==> src/rtl/imem_pkg.sv <==
// Shared definitions for the instruction-memory loader: state encoding,
// default geometry and stream framing constants.
package imem_pkg;

    localparam int WIDTH_DEFAULT  = 32;
    localparam int DEPTH_DEFAULT  = 1024;
    localparam int DEPTH_MAX      = 65535;

    localparam int HDR_BYTES      = 2;
    localparam int BYTES_PER_WORD = 4;
    localparam int WORD_BITS      = 8 * BYTES_PER_WORD;
    localparam int IDX_W          = $clog2(BYTES_PER_WORD);

    typedef enum logic [2:0] {
        S_IDLE  = 3'd0,
        S_HDR0  = 3'd1,
        S_HDR1  = 3'd2,
        S_DATA  = 3'd3,
        S_WRITE = 3'd4,
        S_DONE  = 3'd5,
        S_ERR   = 3'd6
    } state_t;

    // Busy covers every state in which the stream is being consumed or written.
    function automatic logic state_is_busy(input state_t s);
        return (s == S_HDR0) || (s == S_HDR1) || (s == S_DATA) || (s == S_WRITE);
    endfunction

endpackage

==> src/rtl/imem_word_assembler.sv <==
// Collects little-endian stream bytes into one instruction word, one lane
// per load, lane selected by the byte index.
module imem_word_assembler
    import imem_pkg::*;
(
    input  logic                 clk,
    input  logic                 rst,
    input  logic                 clear,
    input  logic                 load,
    input  logic [1:0]           idx,
    input  logic [7:0]           byte_in,
    output logic [WORD_BITS-1:0] word
);

    always_ff @(posedge clk) begin
        if (rst || clear) begin
            word <= '0;
        end else if (load) begin
            word[8*idx +: 8] <= byte_in;
        end
    end

endmodule

==> src/rtl/imem_loader.sv <==
// Byte-stream loader for the instruction memory: parses a 16-bit word count
// header, assembles little-endian words and emits one write strobe per word.
module imem_loader
    import imem_pkg::*;
#(
    parameter int WIDTH = WIDTH_DEFAULT,
    parameter int DEPTH = DEPTH_DEFAULT
) (
    input  logic             clk,
    input  logic             rst,
    input  logic             start,
    input  logic [7:0]       byte_in,
    input  logic             byte_valid,
    output logic             byte_ready,
    output logic             we,
    output logic [WIDTH-1:0] waddr,
    output logic [WIDTH-1:0] wdata,
    output logic             busy,
    output logic             done,
    output logic             error
);

    localparam logic [16:0]      DEPTH_L  = 17'(DEPTH);
    localparam logic [IDX_W-1:0] LAST_IDX = IDX_W'(BYTES_PER_WORD - 1);

    state_t           state;
    logic [15:0]      count;
    logic [15:0]      addr;
    logic [IDX_W-1:0] idx;

    logic                 xfer;
    logic [15:0]          hdr_n;
    logic [15:0]          addr_inc;
    logic                 asm_clear;
    logic                 asm_load;
    logic [WORD_BITS-1:0] asm_word;

    // The final byte of a word lands in the assembler on the same edge that
    // wdata is captured, so the top lane is merged in directly from byte_in.
    function automatic logic [WORD_BITS-1:0] merge_last_lane(
        input logic [WORD_BITS-1:0] partial,
        input logic [7:0]           b
    );
        logic [WORD_BITS-1:0] w;
        w = partial;
        w[WORD_BITS-1 -: 8] = b;
        return w;
    endfunction

    assign xfer      = byte_valid && byte_ready;
    assign hdr_n     = {byte_in, count[7:0]};
    assign addr_inc  = addr + 16'd1;
    assign asm_load  = xfer && (state == S_DATA);
    assign asm_clear = xfer && (state == S_HDR1);

    imem_word_assembler u_asm (
        .clk     (clk),
        .rst     (rst),
        .clear   (asm_clear),
        .load    (asm_load),
        .idx     (idx),
        .byte_in (byte_in),
        .word    (asm_word)
    );

    always_ff @(posedge clk) begin
        if (rst) begin
            state      <= S_IDLE;
            byte_ready <= 1'b0;
            we         <= 1'b0;
            busy       <= 1'b0;
            done       <= 1'b0;
            error      <= 1'b0;
            waddr      <= '0;
            wdata      <= '0;
            count      <= '0;
            idx        <= '0;
            addr       <= '0;
        end else begin
            we <= 1'b0;
            case (state)
                S_IDLE, S_DONE, S_ERR: begin
                    if (start) begin
                        state      <= S_HDR0;
                        byte_ready <= 1'b1;
                        busy       <= 1'b1;
                        done       <= 1'b0;
                        error      <= 1'b0;
                    end
                end

                S_HDR0: begin
                    if (xfer) begin
                        count[7:0] <= byte_in;
                        state      <= S_HDR1;
                    end
                end

                S_HDR1: begin
                    if (xfer) begin
                        count[15:8] <= byte_in;
                        idx         <= '0;
                        addr        <= '0;
                        if (hdr_n == 16'd0) begin
                            state      <= S_DONE;
                            byte_ready <= 1'b0;
                            busy       <= 1'b0;
                            done       <= 1'b1;
                        end else if ({1'b0, hdr_n} > DEPTH_L) begin
                            state      <= S_ERR;
                            byte_ready <= 1'b0;
                            busy       <= 1'b0;
                            error      <= 1'b1;
                        end else begin
                            state <= S_DATA;
                        end
                    end
                end

                S_DATA: begin
                    if (xfer) begin
                        idx <= idx + 1'b1;
                        if (idx == LAST_IDX) begin
                            state      <= S_WRITE;
                            byte_ready <= 1'b0;
                            we         <= 1'b1;
                            waddr      <= WIDTH'(addr);
                            wdata      <= WIDTH'(merge_last_lane(asm_word, byte_in));
                        end
                    end
                end

                // The address only advances when another word follows, so it
                // never moves past N-1.
                S_WRITE: begin
                    idx <= '0;
                    if (addr_inc == count) begin
                        state <= S_DONE;
                        busy  <= 1'b0;
                        done  <= 1'b1;
                    end else begin
                        addr       <= addr_inc;
                        state      <= S_DATA;
                        byte_ready <= 1'b1;
                    end
                end

                default: begin
                    state      <= S_IDLE;
                    byte_ready <= 1'b0;
                    busy       <= 1'b0;
                end
            endcase
        end
    end

endmodule

==> config.mk <==
export PLATFORM = ihp-sg13g2
export DESIGN_NAME = imem_loader
export DESIGN_NICKNAME = d
export VERILOG_FILES = /design/src/rtl/imem_pkg.sv /design/src/rtl/imem_word_assembler.sv /design/src/rtl/imem_loader.sv
export SDC_FILE = /design/constraint.sdc
export NUM_CORES = 1
export LEC_CHECK = 0
export BUFFER_PORTS_ARGS = -buffer_cell sg13g2_buf_2
export CORE_UTILIZATION = 40
export DETAILED_ROUTE_END_ITERATION = 10
export PLACE_DENSITY = 0.72
export SYNTH_ARGS = -nofsm -noshare
export SYNTH_HDL_FRONTEND = slang
export SYNTH_SLANG_ARGS = --single-unit
==> constraint.sdc <==
create_clock -name clk -period 1.74 [get_ports clk]
set_input_delay 0.174 -clock clk [delete_from_list [all_inputs] [get_ports clk]]
set_output_delay 0.174 -clock clk [all_outputs]
set_load 0.005 [all_outputs]
### Word level (Yosys, flattened, before mapping)

Index checks and enable logic that the tools add are counted.

* register bits: 122
* input bits: 12
* output and inout port bits: 69

* muxes and demuxes: 36
* $add $sub $neg: 3
* magnitude comparators: 1
* shifts and indexed selects: 2
* reductions and logical operators: 23
* bitwise logic cells: 4
* eq/ne operators: 19

Operator list (number)
* negator 5 -> 34 bit: 1
* variable shift 8 x 34 -> 32 bit, first input constant: 1
* variable part select 8 x 34 -> 32 bit: 1
* bitwise mux 32 bit: 1
* two-way mux 16 bit: 2
* case mux 16 bit (2 select lines): 1
* two-way mux 3 bit: 8
* AND reduction 5 bit: 4
* adder 16 x 1 -> 16 bit, second input constant: 1
* equality test 16 bit: 1
* greater-than comparator 16 x 11 -> 1 bit, second input constant: 1
* logical NOT 16 bit: 1
* two-way mux 1 bit: 16
* case mux 3 bit (5 select lines): 1
* != test 2 bit, second input constant: 7
* equality test 3 bit, second input constant: 3
* AND reduction 3 bit: 3
* AND reduction 7 bit: 1
* equality test 3 x 2 -> 1 bit, second input constant: 2
* != test 2 x 1 -> 1 bit, second input constant: 3
* case mux 2 bit (3 select lines): 1
* nonzero test 3 bit: 2
* OR reduction 3 bit: 2
* case mux 1 bit (5 select lines): 1
* 15 further kinds: 23

### Depth between registers and ports, before layout

Gate-level depths: netlist (run 1).

* word-level depth: 5
* depth in mapped cells: 11

### Cells and area by module

Synthesis (run 1) repeated with hierarchy kept, for this count alone.

* cells, all modules: 746
* area total of the unflattened synthesis: 12303.3 um^2

Modules (own cells, without submodules)
* imem_loader: seq. area each 4409.0 um^2, area each 9634.3 um^2, cells each 615, times used 1
* imem_word_assembler: seq. area each 1567.6 um^2, area each 2669.0 um^2, cells each 131, times used 1

### Worst setup path after synthesis (run 1)

OpenSTA, ideal clock, no wires.

* kind: register -> register
* start: register addr[11]
* end: register addr[13]
* arrival: 1529 ps
* slack: 94 ps
* data required time: 1622 ps
* path buffers: 3
* period minus slack after synthesis: 1646 ps
* cell stages (with the launch flop): 11
* cells stage by stage: dfrbpq_1 buf_16 nand4_1 nor3_2 mux2_1 a22oi_1 nand4_1 buf_4 a21oi_2 buf_8 a21o_1

* longest elaborated chain between the ends: 4
* elaborated cells on any way between the ends: 6

RTL lines
* from (decl): line imem_loader.sv:28 `logic [15:0] addr;`
* from (signal assigned): line imem_loader.sv:142 `addr <= addr_inc;`
* adder 16 x 1 -> 16 bit (*): line imem_loader.sv:52 `assign addr_inc = addr + 16'd1;`
* equality test 16 bit: line imem_loader.sv:137 `if (addr_inc == count) begin`
* != test 2 bit (no line)
* AND reduction 3 bit (no line)

Every way passes the cells marked *; elsewhere a longest branch is shown, timed or not. The select of a mux whose other input is x is not followed.
A chain may end at the register's enable or synchronous reset.

### Final worst setup path (run 1)

* start: register addr[2]
* end: register addr[8]

The elaborated chain is that of the path after synthesis.

==> results.json, run 1 <==
{
  "clockRootBuffer": "buf_8",
  "vias": 5531,
  "setup_viol": 0,
  "die_height_um": 203,
  "first_global_vias": 5655,
  "yosys_register_bits": 114,
  "clockBufferDepth": 3,
  "multi_input_area_mm2": 0.00477,
  "io_pins": 81,
  "setup_tns_ns": 0,
  "slew_violations": 0,
  "p_clk_frac": 0.474,
  "syn_inst": 723,
  "cp-end-kind": "flip-flop",
  "grt.overflow.total": 0,
  "cp_data_arrival_time_ns": 1.89,
  "n_fill_cell": 1583,
  "worst_pin_slew_ns": 0.336,
  "worst_ep_required_time_ns": 1.99,
  "swShare": 0.185,
  "worst_path_max_delay_cell": "or3_1",
  "crit_path_start_kind": "flip-flop",
  "clkSlewWorstSetupHoldPaths_ns": 0.02,
  "regArea_mm2": 0.00559,
  "die_area_mm2": 0.0412,
  "vias_per_cell": 5.62,
  "synth_flop_cell": "dfrbpq_1",
  "cts_max_level": 5,
  "dr.pass1.iters": 4,
  "max_slew_margin": 0.866,
  "critPathMaxFanout": 7,
  "switching_power_w": 0.00150,
  "clock_skew_ns": 0.00916,
  "drtIter0Drc": 222,
  "antenna_found_initial": 0,
  "cts_buffers": 49,
  "maxCapViolations": 0,
  "max_freq_mhz": 610,
  "yosysTopAreaCellShare": 0.494,
  "combinationalPowerShare": 0.071,
  "power_w": 0.00811,
  "holdWs_ns": 0.0655,
  "synth_area_leaders": "dfrbpq_1 49%, nand2_1 12%, a21oi_1 8.6%, buf_1 4.2%, mux2_1 2.9%",
  "crit_top_cell": "and4_1",
  "drt_wl_total_um": 23400,
  "routedWlPerCell_um": 23.7,
  "synth-seq-area-share": 0.494,
  "min_path_cells": 3,
  "finalHoldViolCount": 0,
  "start_util": 0.405,
  "cp_cell_sequence": "buf_8 > nand3_1 > or3_1 > xnor2_1 > and4_1 > and4_1 > buf_1 > o21ai_1 > a21o_1",
  "ant_nets": 0,
  "track_usage": 0.0762,
  "postLayoutCoreUtil": 0.515,
  "synth_cell_types": 36,
  "pwr-share-seq": 0.456,
  "violations": "fanout limit",
  "coreArea_mm2": 0.0279,
  "status": "finished with violations",
  "area_growth_pct": 27.1,
  "cts.sinks": 114,
  "post-route-period-util": 0.942,
  "dieWidth_um": 203,
  "netlist_area_mm2": 0.0113,
  "synth_most_common_cell": "nand2_1",
  "io_buffers": 64,
  "taps": 0,
  "place_ws_ns": -0.0128,
  "synth_warnings": 1,
  "grt_max_degree": 17,
  "drive_gt1_frac": 0.147,
  "cts_tree": "built",
  "clk_latency_ns": 0.36,
  "hold_path_class": "input pin to flip-flop",
  "syn_area_per_cell_um2": 15.6,
  "ir_drop_uv": 8410,
  "power.leakage_nw": 924,
  "critPathMaxStageDelay_ns": 0.22,
  "grt_first_pass_wirelength_um": 36800,
  "final.setup.worst_slack_ns": 0.100,
  "n_antenna_cell": 0,
  "r2r_cells": 9,
  "gp_congestion": 0.496,
  "crit_type": "flip-flop to flip-flop",
  "yosys.area.top_type": "dfrbpq_1",
  "drv_fanout": 1,
  "p_int_w": 0.00660,
  "period_minus_slack_ns": 1.64,
  "p_per_area_mw_per_mm2": 565,
  "nNetsFinal": 985,
  "synth_top_cells_by_count": "180 x nand2_1, 114 x dfrbpq_1, 107 x a21oi_1, 66 x buf_1, 29 x nor2_1",
  "dp_hpwl_um": 17300,
  "drc": 0,
  "std_cell_rows": 44
}
## path summary, 6_finish.rpt
check	start	endpoint	slack [ns]
hold / removal	byte_in[6]	u_asm.word[14]	0.07
hold reg to reg	error	error	0.29
setup reg to reg	addr[2]	addr[8]	0.10
setup / recovery	addr[2]	addr[8]	0.10
## per-stage QoR
| step | instance area (um^2) | instances |
|---|---|---|
| 2_1_floorplan | 12200 | 851 |
| 3_3_place_gp | 12600 | 915 |
| 3_5_place_dp | 12600 | 915 |
| 4_1_cts | 14200 | 979 |
| 5_1_grt | 14400 | 985 |
| 6_report | 14400 | 985 |
## critical path, delay by kind of cell, from the launching register on
| family | cells | cell delay (ns) |
|---|---|---|
| AOI/OAI and AO/OA | 2 | 0.21 |
| xor gates and xnor gates | 1 | 0.11 |
| buffers and inverters | 2 | 0.25 |
| DFF | 1 | 0.20 |
| and+or+nand+nor | 4 | 0.75 |
## sequential cells by signal, indices dropped and copies added, names as in the netlist, 2 cells and up
signal,count
addr,16
count,16
idx,2
state,3
u_asm.word,24
waddr,16
wdata,32
## cell usage in the layout (no fill, tap or decap), types with 7 or more instances in the layout
cell,count
a21oi_1,107
buf_2,75
nand3b_1,17
nand2_1,179
or3_1,7
nand4_1,9
tiehi,114
inv_1,26
buf_1,72
a21o_1,16
nor2_1,28
nand2b_1,11
and2_1,10
buf_16,16
mux2_1,18
dfrbpq_1,109
nand3_1,23
o21ai_1,20
xnor2_1,11
nor4_1,7
nor3_1,8
tielo,16
buf_8,39
## per-layer routing
metal | vias to the layer above | track usage | wire length [um] | part of all wire
Metal1 | 2883 | - | - | -
Metal3 | 102 | 0.119 | 10100 | 0.43
Metal5 | - | 0 | 45 | 0.0019
Metal2 | 2543 | 0.194 | 12700 | 0.55
Metal4 | 3 | 0.000216 | 504 | 0.022
## power groups by stage
stage               Clock [W]  Sequential [W]  Combinational [W]
CTS                   0.00386         0.00369           0.000558
global placement            0         0.00372           0.000548
finish                0.00384         0.00369           0.000574
detailed placement          0         0.00372           0.000552
floorplan                   0         0.00370           0.000424
global route          0.00401         0.00370           0.000643
## cell type report
class / instances / share of cell area
inverters: 12 / 0.00455
tie cells: 130 / 0.0657
flip-flops and latches: 114 / 0.390
clock buffers: 49 / 0.105
multi-input cells: 509 / 0.332
repair buffers: 157 / 0.0978
clock inverters: 14 / 0.00531
## cell families (layout without fill, tap and decap cells)
kind of cell | count (synthesis) | in the layout | synth area share
AO/OA/AOI/OAI | 151 | 151 | 0.129
multiplexers | 18 | 18 | 0.0289
flip-flops | 114 | 114 | 0.494
buffers and inverters | 98 | 232 | 0.0831
AND/OR/NAND/NOR | 326 | 326 | 0.245
other | 2 | 130 | 0.00129
XOR/XNOR | 14 | 14 | 0.0180
## repair_timing
item	4_1_cts	5_1_grt
pin swaps	4	13
resized for setup	3	19
hold buffers	1	0
endpoints found under the hold margin	1	0
setup buffers	0	6
setup endpoints to repair	8	21
Power figures use the tool's default switching activity.
==> inputs of run 2 (changes only) <==
--- a/config.mk
+++ b/config.mk
@@ -7,6 +7,8 @@
 export LEC_CHECK = 0
 export BUFFER_PORTS_ARGS = -buffer_cell sg13g2_buf_2
 export CORE_UTILIZATION = 40
+export CTS_BUF_LIST = sg13g2_buf_4 sg13g2_buf_8
+export CTS_CLUSTER_SIZE = 6
 export DETAILED_ROUTE_END_ITERATION = 10
 export PLACE_DENSITY = 0.72
 export SYNTH_ARGS = -nofsm -noshare
==> run 2 against run 1 <==
The run still ends with fanout limit unresolved. Via count is 1.8% lower. Count of clock-buffer cells in the layout stayed put. Global-route usage is 0.099 points lower. Clock power is 20% lower. Maximum frequency is 0.30% lower. Worst setup slack worse by 0.0049 ns. Total power is 9.7% lower. Worst hold slack better by 0.021 ns. Cell area is 2.5% lower. Wire length is 1.8% lower.
==> results.json, run 2 (same netlist as run 1, synthesis figures left out) <==
{
  "reg_top3": "wdata: 32 flops, u_asm.word: 24 flops",
  "drt_wl_total_um": 22900,
  "drive_gt1_frac": 0.147,
  "mostFrequentLayoutCells": "179 x nand2_1, 114 x tiehi, 109 x dfrbpq_1",
  "cts_max_level": 5,
  "drc": 0,
  "nNetsFinal": 984,
  "start_util": 0.405,
  "n_fill_cell": 1627,
  "violations": "fanout limit",
  "max_freq_mhz": 608,
  "clockRootBuffer": "buf_8",
  "worst_path_max_delay_cell": "and4_1",
  "cts_buffers": 49,
  "worst_pin_slew_ns": 0.339,
  "ir_drop_uv": 10400,
  "regMostFlops": "wdata",
  "io_buffers": 64,
  "routedWlPerCell_um": 23.3,
  "r2r_slack_ns": 0.1,
  "setup_tns_ns": 0,
  "die_area_mm2": 0.0412,
  "grt_max_degree": 17,
  "vias": 5433,
  "status": "finished with violations",
  "clockBufferDepth": 3,
  "antenna_found_initial": 0,
  "clock_skew_ns": 0.00774,
  "wl_metal3_um": 10100,
  "regArea_mm2": 0.00559,
  "coreArea_mm2": 0.0279,
  "slew_violations": 0,
  "first_global_vias": 5627,
  "critPathMaxFanout": 7,
  "wl_metal2_um": 12400,
  "postLayoutCoreUtil": 0.502,
  "cts.sinks": 114,
  "period_minus_slack_ns": 1.64,
  "drtIter0Drc": 298,
  "cp-end-kind": "flip-flop",
  "ant_nets": 0,
  "n_antenna_cell": 0,
  "post-route-period-util": 0.945,
  "critPathMaxStageDelay_ns": 0.21,
  "dp_hpwl_um": 17300,
  "drv_fanout": 1,
  "clkSlewWorstSetupHoldPaths_ns": 0.03,
  "multi_input_area_mm2": 0.00477,
  "maxCapViolations": 0,
  "holdWs_ns": 0.0860,
  "cp_data_arrival_time_ns": 1.82,
  "max_slew_margin": 0.865,
  "p_per_area_mw_per_mm2": 523,
  "final.setup.worst_slack_ns": 0.0955,
  "crit_type": "flip-flop to flip-flop",
  "finalHoldViolCount": 0,
  "crit_path_start_kind": "flip-flop",
  "worst_ep_required_time_ns": 1.92,
  "hold_path_class": "input pin to flip-flop",
  "track_usage": 0.0752,
  "wl_metal4_um": 393,
  "area_growth_pct": 23.9,
  "power.leakage_nw": 933,
  "gp_congestion": 0.496,
  "taps": 0,
  "largest_reg_flops": 32,
  "grt_first_pass_wirelength_um": 36400,
  "dr.pass1.iters": 4,
  "vias_per_cell": 5.52,
  "final_common_cell": "nand2_1",
  "cts_tree": "built",
  "grt.overflow.total": 0,
  "io_pins": 81,
  "clk_latency_ns": 0.30,
  "std_cell_rows": 44,
  "setup_viol": 0,
  "die_height_um": 203,
  "place_ws_ns": -0.0128,
  "cp_cell_sequence": "buf_8 > xnor2_1 > mux2_1 > o21ai_1 > and4_1 > and4_1 > buf_1 > o21ai_1 > a21o_1",
  "dieWidth_um": 203
}
run 2: changes by cell type in the layout (fill, tap and decap cells not counted):
cell,previous run,this run
buf_16,16,0
dlygate4sd3_1,1,0
buf_8,39,55
run 2: through the flow:
stage / cell area, um^2 / total power (W) / instances
after detailed placement: 12600 / 0.00427 / 915
final: 14000 / 0.00732 / 984
after global placement: 12600 / 0.00427 / 915
after floorplan: 12200 / 0.00412 / 851
after global routing: 14000 / 0.00756 / 984
after CTS: 13800 / 0.00733 / 978
run 2: worst max-delay path, delay by kind of cell (launching register included):
family	cells	cell delay (ns)
simple gates	2	0.40
compound gates	3	0.36
buf+inv	2	0.25
flops	1	0.20
mux	1	0.19
xor+xnor	1	0.11
run 2: cell type report:
type	instances	area share
repair buffers	156	0.0992
multi-input cells	509	0.341
tie cells	130	0.0674
clock inverters	14	0.00545
inverters	12	0.00467
clock buffers	49	0.0826
flip-flops and latches	114	0.400
run 2: path summary, 6_finish.rpt:
check / startpoint / to / depth (start not counted)
max reg2reg: addr[2] / addr[8] / 9
min: rst / state[2] / 2
min reg2reg: error / error / 2
max: addr[2] / addr[8] / 9
run 2: what timing repair did:
action / CTS / global route
hold buffers: 0 / 0
setup endpoints to repair: 7 / 21
setup buffers: 0 / 6
pin swaps: 4 / 13
gates cloned: 0 / 0
resized for setup: 3 / 19
run 2: where the power goes:
part | switching, W | internal, W
clock | 0.000977 | 0.00208
combinational | 0.000367 | 0.000205
sequential | 0.0000404 | 0.00365
run 2: metal layers:
layer	GRT usage	part of all wire	vias to the layer above
Metal2	0.190	0.54	2469
Metal4	0	0.017	0
Metal5	0	0	-
Metal3	0.119	0.44	90
Metal1	-	-	2874
==> inputs of run 3 (changes only) <==
--- a/config.mk
+++ b/config.mk
@@ -5,6 +5,7 @@
 export SDC_FILE = /design/constraint.sdc
 export NUM_CORES = 1
 export LEC_CHECK = 0
+export ABC_AREA = 1
 export BUFFER_PORTS_ARGS = -buffer_cell sg13g2_buf_2
 export CORE_UTILIZATION = 40
 export CTS_BUF_LIST = sg13g2_buf_4 sg13g2_buf_8
@@ -13,4 +14,6 @@
 export PLACE_DENSITY = 0.72
 export SYNTH_ARGS = -nofsm -noshare
 export SYNTH_HDL_FRONTEND = slang
+export SYNTH_HIERARCHICAL = 1
 export SYNTH_SLANG_ARGS = --single-unit
+export TNS_END_PERCENT = 50
==> run 3 against run 2 <==
The flow finishes with violations (fanout limit, setup timing). Register-to-register slack got worse by 0.36 ns. Combinational power increased by 82%. Global-route usage decreased by 0.36 points. Critical path type unchanged. Critical endpoint is now addr[5]. Largest cell class unchanged. Largest power group unchanged.
==> results.json, run 3 <==
{
  "clockRootBuffer": "buf_8",
  "r2r_slack_ns": -0.27,
  "wl_metal2_um": 10900,
  "nNetsFinal": 1033,
  "std_cell_rows": 42,
  "ant_nets": 0,
  "period_minus_slack_ns": 2.01,
  "syn_inst": 730,
  "cp_cell_sequence": "nand3_1 > nor3_2 > nand4_1 > nor3_2 > buf_1 > nand4_1 > nand2_1 > nand2_2 > xnor2_1 > nor2b_2 > nand3_1 > nand2_2 > buf_4 > nand3_1 > a21oi_1",
  "die_height_um": 199,
  "drt_wl_total_um": 20500,
  "p_per_area_mw_per_mm2": 570,
  "netlist_area_mm2": 0.0107,
  "final.setup.worst_slack_ns": -0.267,
  "final_common_cell": "inv_1",
  "mostFrequentLayoutCells": "118 x inv_1, 114 x tiehi, 113 x dfrbpq_1",
  "cp_num_cells": 15,
  "n_antenna_cell": 0,
  "synth_warnings": 4,
  "die_area_mm2": 0.0395,
  "cp-end-kind": "flip-flop",
  "critPathBufInv": 2,
  "post-route-period-util": 1.15,
  "worst_pin_slew_ns": 0.336,
  "min_path_cells": 2,
  "drc": 0,
  "violations": "fanout limit, setup timing",
  "grt.overflow.total": 0,
  "clk_latency_ns": 0.31,
  "critPathMaxStageDelay_ns": 0.18,
  "reg_top3": "wdata: 32 flops, u_asm/word: 24 flops",
  "io_buffers": 64,
  "ir_drop_uv": 15700,
  "clock_skew_ns": 0.0131,
  "power_w": 0.00790,
  "area_growth_pct": 29.1,
  "clockBufferDepth": 3,
  "startpoint": "addr[2]",
  "cts_max_level": 5,
  "status": "finished with violations",
  "crit_top_cell": "nand3_1",
  "gp_congestion": 0.472,
  "crit_type": "flip-flop to flip-flop",
  "wl_metal4_um": 868,
  "finalHoldViolCount": 0,
  "largest_reg_flops": 32,
  "final_cell_area_mm2": 0.0139,
  "holdCritStartpoint": "rst",
  "grt_first_pass_wirelength_um": 32900,
  "worst_ep_required_time_ns": 1.91,
  "drive_gt1_frac": 0.159,
  "setup_viol": 21,
  "cts_tree": "built",
  "wl_metal3_um": 8690,
  "slew_violations": 0,
  "dr.pass1.iters": 4,
  "crit_path_start_kind": "flip-flop",
  "worst_path_max_delay_cell": "dfrbpq_1",
  "vias": 5209,
  "taps": 0,
  "critPathMaxFanout": 7,
  "post_dp_cell_area_mm2": 0.0125,
  "hold_path_class": "input pin to flip-flop",
  "holdBufCountCts": 0,
  "r2r_cells": 15,
  "power.leakage_nw": 821,
  "start_util": 0.414,
  "drtIter0Drc": 190,
  "dp_hpwl_um": 15600,
  "first_global_vias": 5382,
  "drv_fanout": 1,
  "max_freq_mhz": 498,
  "syn_area_per_cell_um2": 14.7,
  "rsz0062_at_grt": "true",
  "antenna_found_initial": 0,
  "max_slew_margin": 0.866,
  "io_pins": 81,
  "regMostFlops": "wdata",
  "setup_tns_ns": -4.83,
  "maxCapViolations": 0,
  "routedWlPerCell_um": 19.8,
  "clkSlewWorstSetupHoldPaths_ns": 0.02,
  "cts_buffers": 49,
  "coreArea_mm2": 0.0259,
  "vias_per_cell": 5.04,
  "cts.sinks": 114,
  "place_ws_ns": -0.334,
  "track_usage": 0.0716,
  "r2r_start": "addr[2]",
  "grt_max_degree": 17,
  "path_delay_family": "simple AND/OR/NAND/NOR gates",
  "cp_data_arrival_time_ns": 2.17,
  "dieWidth_um": 199
}
==> run 3: final cells by class <==
cell class                      instances  area [um^2]
Clock buffer                           49         1160
Clock inverter                         14         76.2
Fill cell                            1509        12100
Inverter                              104          566
Multi-Input combinational cell        452         4080
Sequential cell                       114         5590
Tie cell                              130          943
Timing Repair Buffer                  170         1450
==> run 3: timing repair <==
item	in CTS	in global routing
setup buffers	5	1
pin swaps	2	1
gates resized for setup	10	9
setup endpoints to repair	21	21
==> run 3: final timing paths <==
kind	end
hold reg to reg	wdata[9]
hold / removal	addr[11]
setup reg to reg	addr[5]
setup / recovery	addr[5]
==> run 3: report_power, final <==
| part | internal, W | switching [W] | total (W) |
|---|---|---|---|
| clock | 0.00208 | 0.000957 | 0.00304 |
| sequential | 0.00376 | 0.0000702 | 0.00383 |
| combinational | 0.000401 | 0.000638 | 0.00104 |
| total | 0.00624 | 0.00167 | 0.00790 |
==> run 3: metal layers <==
| layer | global-route usage | vias up | share of wire |
|---|---|---|---|
| Metal3 | 0.110 | 96 | 0.42 |
| Metal2 | 0.179 | 2244 | 0.53 |
| Metal4 | 0.00527 | 0 | 0.042 |
| Metal5 | 0 | - | 0 |
| Metal1 | - | 2869 | - |
==> run 3: through the flow <==
step	hold WS, ns	cells	utilization
after floorplan	0.273	857	-
after global placement	0.277	965	0.483
after detailed placement	0.277	965	0.483
after CTS	0.0743	1033	0.534
after global routing	0.0698	1033	0.535
final	0.0887	1033	0.535
